===== config.mk =====
export PLATFORM = ihp-sg13g2
export DESIGN_NAME = fdn_coef_sched_flat
export DESIGN_NICKNAME = d
export VERILOG_FILES = /design/src/rtl/fdn_coef_sched_if.sv /design/src/rtl/fdn_coef_sched.sv /design/src/flat_wrapper.sv
export SDC_FILE = /design/constraint.sdc
export NUM_CORES = 2
export LEC_CHECK = 0
export BUFFER_PORTS_ARGS = -buffer_cell sg13g2_buf_2
export CAP_MARGIN = 5
export CORE_ASPECT_RATIO = 1.25
export CORE_MARGIN = 30
export CORE_UTILIZATION = 60
export CTS_CLUSTER_DIAMETER = 30
export CTS_CLUSTER_SIZE = 4
export DETAILED_ROUTE_END_ITERATION = 12
export PLACE_DENSITY = 0.91
export SLEW_MARGIN = 20
export SYNTH_ARGS = -nofsm -noshare
export SYNTH_HDL_FRONTEND = slang
export SYNTH_SLANG_ARGS = --single-unit

===== constraint.sdc =====
create_clock -name clk -period 4.1 [get_ports clk]
set_clock_uncertainty 0.15 [all_clocks]
set_input_delay 0.205 -clock clk [delete_from_list [all_inputs] [get_ports clk]]
set_output_delay 0.205 -clock clk [all_outputs]
set_load 0.01 [all_outputs]

===== src/rtl/fdn_coef_sched_if.sv =====
// Bundle of the host coefficient stream, upstream sample stream, core-side outputs and status
// for the FDN coefficient scheduler.
interface fdn_coef_sched_if #(
   parameter int W_DATA = 25,
   parameter int W_COEF = 24
);
   logic                     coef_valid;
   logic                     coef_ready;
   logic                     coef_last;
   logic signed [W_COEF-1:0] coef_re;
   logic signed [W_COEF-1:0] coef_im;

   logic                     s_valid;
   logic                     s_ready;
   logic                     s_last;
   logic signed [W_DATA-1:0] s_re;
   logic signed [W_DATA-1:0] s_im;

   logic                     core_vld;
   logic                     core_last;
   logic signed [W_DATA-1:0] core_re;
   logic signed [W_DATA-1:0] core_im;
   logic                     core_coef_vld;
   logic signed [W_COEF-1:0] core_coef_re;
   logic signed [W_COEF-1:0] core_coef_im;

   logic                     busy;
   logic                     set_err;
   logic [15:0]              loads_done;

   modport master (
      output coef_valid, coef_last, coef_re, coef_im,
      output s_valid, s_last, s_re, s_im,
      input  coef_ready, s_ready,
      input  core_vld, core_last, core_re, core_im,
      input  core_coef_vld, core_coef_re, core_coef_im,
      input  busy, set_err, loads_done
   );

   modport slave (
      input  coef_valid, coef_last, coef_re, coef_im,
      input  s_valid, s_last, s_re, s_im,
      output coef_ready, s_ready,
      output core_vld, core_last, core_re, core_im,
      output core_coef_vld, core_coef_re, core_coef_im,
      output busy, set_err, loads_done
   );
endinterface


===== src/rtl/fdn_coef_sched.sv =====
// Captures a host coefficient set into a shadow buffer and swaps it into the FDN core only
// between frames: wait for end of frame, let the pipeline drain, then stream the set out.
module fdn_coef_sched #(
   parameter int N_CH      = 32,
   parameter int W_DATA    = 25,
   parameter int W_COEF    = 24,
   parameter int DRAIN_CYC = 4
) (
   input logic              clk,
   input logic              rst,
   fdn_coef_sched_if.slave  bus
);
   localparam int IW = $clog2(N_CH);
   localparam int DW = (DRAIN_CYC > 1) ? $clog2(DRAIN_CYC) : 1;
   localparam logic [IW-1:0] IDX_LAST   = IW'(N_CH - 1);
   localparam logic [DW-1:0] DRAIN_LAST = DW'(DRAIN_CYC - 1);

   typedef enum logic [2:0] {IDLE, CAPTURE, SKIP, PENDING, DRAIN, LOAD} state_t;

   state_t                   state_q, state_d;
   logic [IW-1:0]            wr_idx_q, wr_idx_d;
   logic [IW-1:0]            ld_idx_q, ld_idx_d;
   logic [DW-1:0]            drain_cnt_q, drain_cnt_d;
   logic                     in_frame_q, in_frame_d;
   logic                     set_err_q, set_err_d;
   logic [15:0]              loads_done_q, loads_done_d;
   logic                     core_vld_q, core_vld_d;
   logic                     core_last_q, core_last_d;
   logic signed [W_DATA-1:0] core_re_q, core_re_d;
   logic signed [W_DATA-1:0] core_im_q, core_im_d;
   logic                     core_coef_vld_q, core_coef_vld_d;
   logic signed [W_COEF-1:0] core_coef_re_q, core_coef_re_d;
   logic signed [W_COEF-1:0] core_coef_im_q, core_coef_im_d;

   logic [2*W_COEF-1:0]      shadow_q [N_CH];
   logic                     shadow_we;
   logic                     coef_ready, s_ready, coef_acc, s_acc;

   always_comb begin
      coef_ready = (state_q == IDLE) || (state_q == CAPTURE) || (state_q == SKIP);
      case (state_q)
         IDLE, CAPTURE, SKIP: s_ready = 1'b1;
         PENDING:             s_ready = in_frame_q;
         default:             s_ready = 1'b0;
      endcase
      coef_acc = bus.coef_valid & coef_ready;
      s_acc    = bus.s_valid & s_ready;
   end

   always_comb begin
      in_frame_d  = in_frame_q;
      core_vld_d  = s_acc;
      core_last_d = s_acc & bus.s_last;
      core_re_d   = core_re_q;
      core_im_d   = core_im_q;
      if (s_acc) begin
         in_frame_d = !bus.s_last;
         core_re_d  = bus.s_re;
         core_im_d  = bus.s_im;
      end
   end

   always_comb begin
      state_d         = state_q;
      wr_idx_d        = wr_idx_q;
      ld_idx_d        = ld_idx_q;
      drain_cnt_d     = drain_cnt_q;
      set_err_d       = 1'b0;
      loads_done_d    = loads_done_q;
      shadow_we       = 1'b0;
      core_coef_vld_d = 1'b0;
      core_coef_re_d  = '0;
      core_coef_im_d  = '0;
      case (state_q)
         IDLE, CAPTURE: begin
            if (coef_acc) begin
               shadow_we = 1'b1;
               if (bus.coef_last) begin
                  wr_idx_d = '0;
                  if (wr_idx_q == IDX_LAST) begin
                     // With no frame open the wait for end-of-frame is empty: drain at once.
                     state_d = in_frame_d ? PENDING : DRAIN;
                  end else begin
                     set_err_d = 1'b1;
                     state_d   = IDLE;
                  end
               end else if (wr_idx_q == IDX_LAST) begin
                  set_err_d = 1'b1;
                  wr_idx_d  = '0;
                  state_d   = SKIP;
               end else begin
                  wr_idx_d = wr_idx_q + 1'b1;
                  state_d  = CAPTURE;
               end
            end
         end
         SKIP: begin
            if (coef_acc && bus.coef_last) state_d = IDLE;
         end
         PENDING: begin
            if (!in_frame_q || (s_acc && bus.s_last)) state_d = DRAIN;
         end
         DRAIN: begin
            if (drain_cnt_q == DRAIN_LAST) begin
               drain_cnt_d = '0;
               state_d     = LOAD;
            end else begin
               drain_cnt_d = drain_cnt_q + 1'b1;
            end
         end
         LOAD: begin
            core_coef_vld_d = 1'b1;
            core_coef_re_d  = shadow_q[ld_idx_q][W_COEF-1:0];
            core_coef_im_d  = shadow_q[ld_idx_q][2*W_COEF-1:W_COEF];
            if (ld_idx_q == IDX_LAST) begin
               ld_idx_d     = '0;
               loads_done_d = loads_done_q + 16'd1;
               state_d      = IDLE;
            end else begin
               ld_idx_d = ld_idx_q + 1'b1;
            end
         end
         default: state_d = IDLE;
      endcase
   end

   always_ff @(posedge clk) begin
      if (rst) begin
         state_q         <= IDLE;
         wr_idx_q        <= '0;
         ld_idx_q        <= '0;
         drain_cnt_q     <= '0;
         in_frame_q      <= 1'b0;
         set_err_q       <= 1'b0;
         loads_done_q    <= '0;
         core_vld_q      <= 1'b0;
         core_last_q     <= 1'b0;
         core_re_q       <= '0;
         core_im_q       <= '0;
         core_coef_vld_q <= 1'b0;
         core_coef_re_q  <= '0;
         core_coef_im_q  <= '0;
      end else begin
         state_q         <= state_d;
         wr_idx_q        <= wr_idx_d;
         ld_idx_q        <= ld_idx_d;
         drain_cnt_q     <= drain_cnt_d;
         in_frame_q      <= in_frame_d;
         set_err_q       <= set_err_d;
         loads_done_q    <= loads_done_d;
         core_vld_q      <= core_vld_d;
         core_last_q     <= core_last_d;
         core_re_q       <= core_re_d;
         core_im_q       <= core_im_d;
         core_coef_vld_q <= core_coef_vld_d;
         core_coef_re_q  <= core_coef_re_d;
         core_coef_im_q  <= core_coef_im_d;
      end
   end

   // Shadow contents survive reset; only a completed set is ever streamed out.
   always_ff @(posedge clk) begin
      if (shadow_we) shadow_q[wr_idx_q] <= {bus.coef_im, bus.coef_re};
   end

   assign bus.coef_ready    = coef_ready;
   assign bus.s_ready       = s_ready;
   assign bus.core_vld      = core_vld_q;
   assign bus.core_last     = core_last_q;
   assign bus.core_re       = core_re_q;
   assign bus.core_im       = core_im_q;
   assign bus.core_coef_vld = core_coef_vld_q;
   assign bus.core_coef_re  = core_coef_re_q;
   assign bus.core_coef_im  = core_coef_im_q;
   assign bus.busy          = (state_q == PENDING) || (state_q == DRAIN) || (state_q == LOAD);
   assign bus.set_err       = set_err_q;
   assign bus.loads_done    = loads_done_q;
endmodule

===== src/flat_wrapper.sv =====
// flat-port wrapper written by rule: the top's interface ports become plain ports
module fdn_coef_sched_flat 
#(
   parameter int N_CH      = 32,
   parameter int W_DATA    = 25,
   parameter int W_COEF    = 24,
   parameter int DRAIN_CYC = 4
)
  (clk, rst, bus_coef_valid, bus_coef_last, bus_coef_re, bus_coef_im, bus_s_valid, bus_s_last, bus_s_re, bus_s_im, bus_coef_ready, bus_s_ready, bus_core_vld, bus_core_last, bus_core_re, bus_core_im, bus_core_coef_vld, bus_core_coef_re, bus_core_coef_im, bus_busy, bus_set_err, bus_loads_done);
  fdn_coef_sched_if #(.W_DATA(W_DATA), .W_COEF(W_COEF)) bus_i ();
  input logic clk;
  input logic rst;
  input wire logic [$bits(bus_i.coef_valid)-1:0] bus_coef_valid;
  input wire logic [$bits(bus_i.coef_last)-1:0] bus_coef_last;
  input wire logic [$bits(bus_i.coef_re)-1:0] bus_coef_re;
  input wire logic [$bits(bus_i.coef_im)-1:0] bus_coef_im;
  input wire logic [$bits(bus_i.s_valid)-1:0] bus_s_valid;
  input wire logic [$bits(bus_i.s_last)-1:0] bus_s_last;
  input wire logic [$bits(bus_i.s_re)-1:0] bus_s_re;
  input wire logic [$bits(bus_i.s_im)-1:0] bus_s_im;
  output wire logic [$bits(bus_i.coef_ready)-1:0] bus_coef_ready;
  output wire logic [$bits(bus_i.s_ready)-1:0] bus_s_ready;
  output wire logic [$bits(bus_i.core_vld)-1:0] bus_core_vld;
  output wire logic [$bits(bus_i.core_last)-1:0] bus_core_last;
  output wire logic [$bits(bus_i.core_re)-1:0] bus_core_re;
  output wire logic [$bits(bus_i.core_im)-1:0] bus_core_im;
  output wire logic [$bits(bus_i.core_coef_vld)-1:0] bus_core_coef_vld;
  output wire logic [$bits(bus_i.core_coef_re)-1:0] bus_core_coef_re;
  output wire logic [$bits(bus_i.core_coef_im)-1:0] bus_core_coef_im;
  output wire logic [$bits(bus_i.busy)-1:0] bus_busy;
  output wire logic [$bits(bus_i.set_err)-1:0] bus_set_err;
  output wire logic [$bits(bus_i.loads_done)-1:0] bus_loads_done;
  assign bus_i.coef_valid = bus_coef_valid;
  assign bus_i.coef_last = bus_coef_last;
  assign bus_i.coef_re = bus_coef_re;
  assign bus_i.coef_im = bus_coef_im;
  assign bus_i.s_valid = bus_s_valid;
  assign bus_i.s_last = bus_s_last;
  assign bus_i.s_re = bus_s_re;
  assign bus_i.s_im = bus_s_im;
  assign bus_coef_ready = bus_i.coef_ready;
  assign bus_s_ready = bus_i.s_ready;
  assign bus_core_vld = bus_i.core_vld;
  assign bus_core_last = bus_i.core_last;
  assign bus_core_re = bus_i.core_re;
  assign bus_core_im = bus_i.core_im;
  assign bus_core_coef_vld = bus_i.core_coef_vld;
  assign bus_core_coef_re = bus_i.core_coef_re;
  assign bus_core_coef_im = bus_i.core_coef_im;
  assign bus_busy = bus_i.busy;
  assign bus_set_err = bus_i.set_err;
  assign bus_loads_done = bus_i.loads_done;
  fdn_coef_sched #(.N_CH(N_CH), .W_DATA(W_DATA), .W_COEF(W_COEF), .DRAIN_CYC(DRAIN_CYC)) u_core (.clk(clk), .rst(rst), .bus(bus_i));
endmodule

==> reports/metrics.yaml <==
drc: 0
num_tap_cells: 0
rrSetupSlack_ps: 590
ys_ff_latch: 1670
cts_root_buf: "buf_16"
grt.overflow.total: 0
violations: "fanout limit"
die_height_um: 601.2
cts_made_buffers: 603
clkSinkCount: 1670
yosys_warnings: 1
grt_usage_pct: 18.10
wl_mm: 459.8
cp-start-kind: "flop"
drv_fanout: 1
cts_tree: "done"
gp_congestion: 0.5535
dr.pass1.iters: 7
yosys.area.top_type: "dfrbpq_1"
syn_area_um2: 140600
clk_pin_slew_ps: 20
slew_headroom_pct: 56.65
end_kind: "flop"
drv_cap: 0
ys_types: 33
dieArea_um2: 296400
dp_hpwl_mm: 198.4
synth_area_leaders: "dfrbpq_1 58%, mux2_1 22%, mux4_1 11%, buf_16 1.5%, buf_8 1.4%"
required_ps: 4280
ant_nets: 0
final_common_cell: "mux2_1"
wl_per_cell_um: 59.51
final_cell_mix: "1705 x mux2_1, 1670 x dfrbpq_1, 1670 x tiehi, 657 x buf_16, 617 x buf_1"
min_period_ps: 3508
grt_max_degree: 17
finalNetCount: 7666
first_global_vias: 58370
grt_pass1_wl_mm: 590.1
vias: 61920
crit_type: "flop to flop"
tightestPinTransition_ps: 1087
wl_metal3_mm: 163.6
status: "finished, violations left"
cts_setup_buffers: 0
port_buffers: 224
power_density_nw_per_um2: 312.7
max_freq_mhz: 285.1
core_um2: 233800
layout-drive-gt1-share_pct: 12.56
finalCritPeriodShare_pct: 85.56
worstHoldEndpoint: "u_core.bus.core_im[24]"
die_x_um: 493.0
io_pins: 225
wl_metal2_mm: 214.1
antenna_found_initial: 1
power_leakage_nw: 5233
synth_cells: 4876
yosysTopAreaCellShare_pct: 58.19
start_util_pct: 60.14
maxSlewViolCount: 0
holdPathStages: 2
cts_max_level: 7
row_count: 143
hold_viol: 0
worstPathArrival_ps: 3690
drt_iter0_drc: 8056
area.growth.synth_to_final_pct: 30.66
cp-startpoint: "u_core.state_q[2]"
min_from: "u_core.bus.core_im[24]"
rsz0062_at_grt: "false"
worstRegToRegCells: 8
r2r_end: "u_core.bus.core_coef_re[0]"
crit_path_max_fanout: 7
routed_via_density: 8.015
yosysSeqAreaShare_pct: 58.19
clk_path_buf_depth: 4
ir_drop_mv: 11.89
hp-class: "flop to flop"
setup_tns_ps: 0
avgSynthCellArea_um2: 28.83
fin_util_pct: 78.58
setup_viol: 0
clkLatencyLatePin_ps: 480
wl_metal4_mm: 80.60
rr_startpoint: "u_core.state_q[2]"
## synthesized netlist by cell type
master	instances
and2_1	16
nand3b_1	5
nor3_1	11
buf_4	85
nand2_1	171
mux4_1	390
nor4_1	1
a221oi_1	2
buf_2	110
xnor2_1	16
tiehi	1
a21o_1	2
nand2_2	2
buf_16	47
nand4_1	6
or2_1	4
dfrbpq_1	1670
and4_1	4
nor2_1	47
a22oi_1	84
nand3_1	13
nor2b_1	17
buf_8	83
a21oi_1	82
buf_1	253
xor2_1	10
mux2_1	1705
or3_1	2
nor3_2	5
nor2_2	11
o21ai_1	5
nand2b_1	5
inv_1	11
## metal layers
layer   part of all wire (%)  track usage, %  vias up
Metal5                  0.32         0.05119        -
Metal4                    18           5.344      176
Metal3                    36           23.33     6778
Metal2                    47           46.48    31440
Metal1                     -               -    23530
## through the flow
| step | area [µm²] | std cells | hold slack, ps | worst slack, ps | total power [mW] |
|---|---|---|---|---|---|
| 6_report | 183700 | 7726 | 152.4 | 592.0 | 57.45 |
| 5_1_grt | 183700 | 7726 | 39.80 | 710.0 | 57.89 |
| 2_1_floorplan | 152700 | 6545 | 141.5 | 2607 | 24.22 |
| 3_3_place_gp | 151400 | 6845 | 133.9 | 1396 | 24.52 |
| 3_5_place_dp | 151400 | 6845 | 139.0 | 1355 | 24.58 |
| 4_1_cts | 183700 | 7725 | 28.23 | 952.3 | 56.15 |
## repair_timing
item                                    CTS  global route
resized for setup                         0             0
hold endpoints to repair                862             0
endpoints found under the setup margin    0             0
hold buffers                            112             0
## cell type report
| cell class | instances | area [µm²] |
|---|---|---|
| tie cells | 1670 | 12120 |
| flip-flops and latches | 1670 | 81810 |
| repair buffers | 990 | 8680 |
| clock buffers | 657 | 29800 |
| diodes | 1 | 5.443 |
| inverters | 11 | 59.88 |
| multi-input cells | 2616 | 50560 |
| fillers | 6168 | 50070 |
| clock inverters | 111 | 665.9 |
## critical path, stage by stage (launching register included)
cell	delay [ps]
dfrbpq_1	250
nor2b_1	310
nand3b_1	440
buf_1	300
nor3_1	880
buf_2	390
buf_1	310
a22oi_1	200
nand2_1	140
## worst max-delay path by stage
stage | to
global route | u_core.bus.core_coef_re[0]
global placement | u_core.bus.core_coef_re[16]
detailed placement | u_core.bus.core_coef_re[15]
finish | u_core.bus.core_coef_re[0]
CTS | u_core.bus.core_coef_re[23]
floorplan | u_core.shadow_q[12][27]
## flip-flops by register name, indices dropped and copies added (netlist names), 2 cells and up
name	cells
u_core.ld_idx_q	5
u_core.bus.loads_done	16
u_core.shadow_q	1536
u_core.bus.core_re	25
u_core.drain_cnt_q	2
u_core.bus.core_im	25
u_core.bus.core_coef_re	24
u_core.bus.core_coef_im	24
u_core.wr_idx_q	5
u_core.state_q	3
## power by group
group	switching [mW]	internal, mW	total [mW]
registers	0.345	22.9	23.2
logic	1.01	0.767	1.78
clock network	9.11	23.3	32.4
total	10.5	47.0	57.4
## logic make-up (layout without fill, tap and decap cells)
group	count (synthesis)	after routing	share of synthesized area, %
muxes	2095	2095	32.57
DFF	1670	1670	58.19
buffers and inverters	589	1769	5.845
and+or+nand+nor	320	320	1.869
AOI/OAI and AO/OA	175	175	1.248
xor gates and xnor gates	26	26	0.2684
other	1	1671	0.005162
No activity file was read; power rests on OpenSTA's default activity.
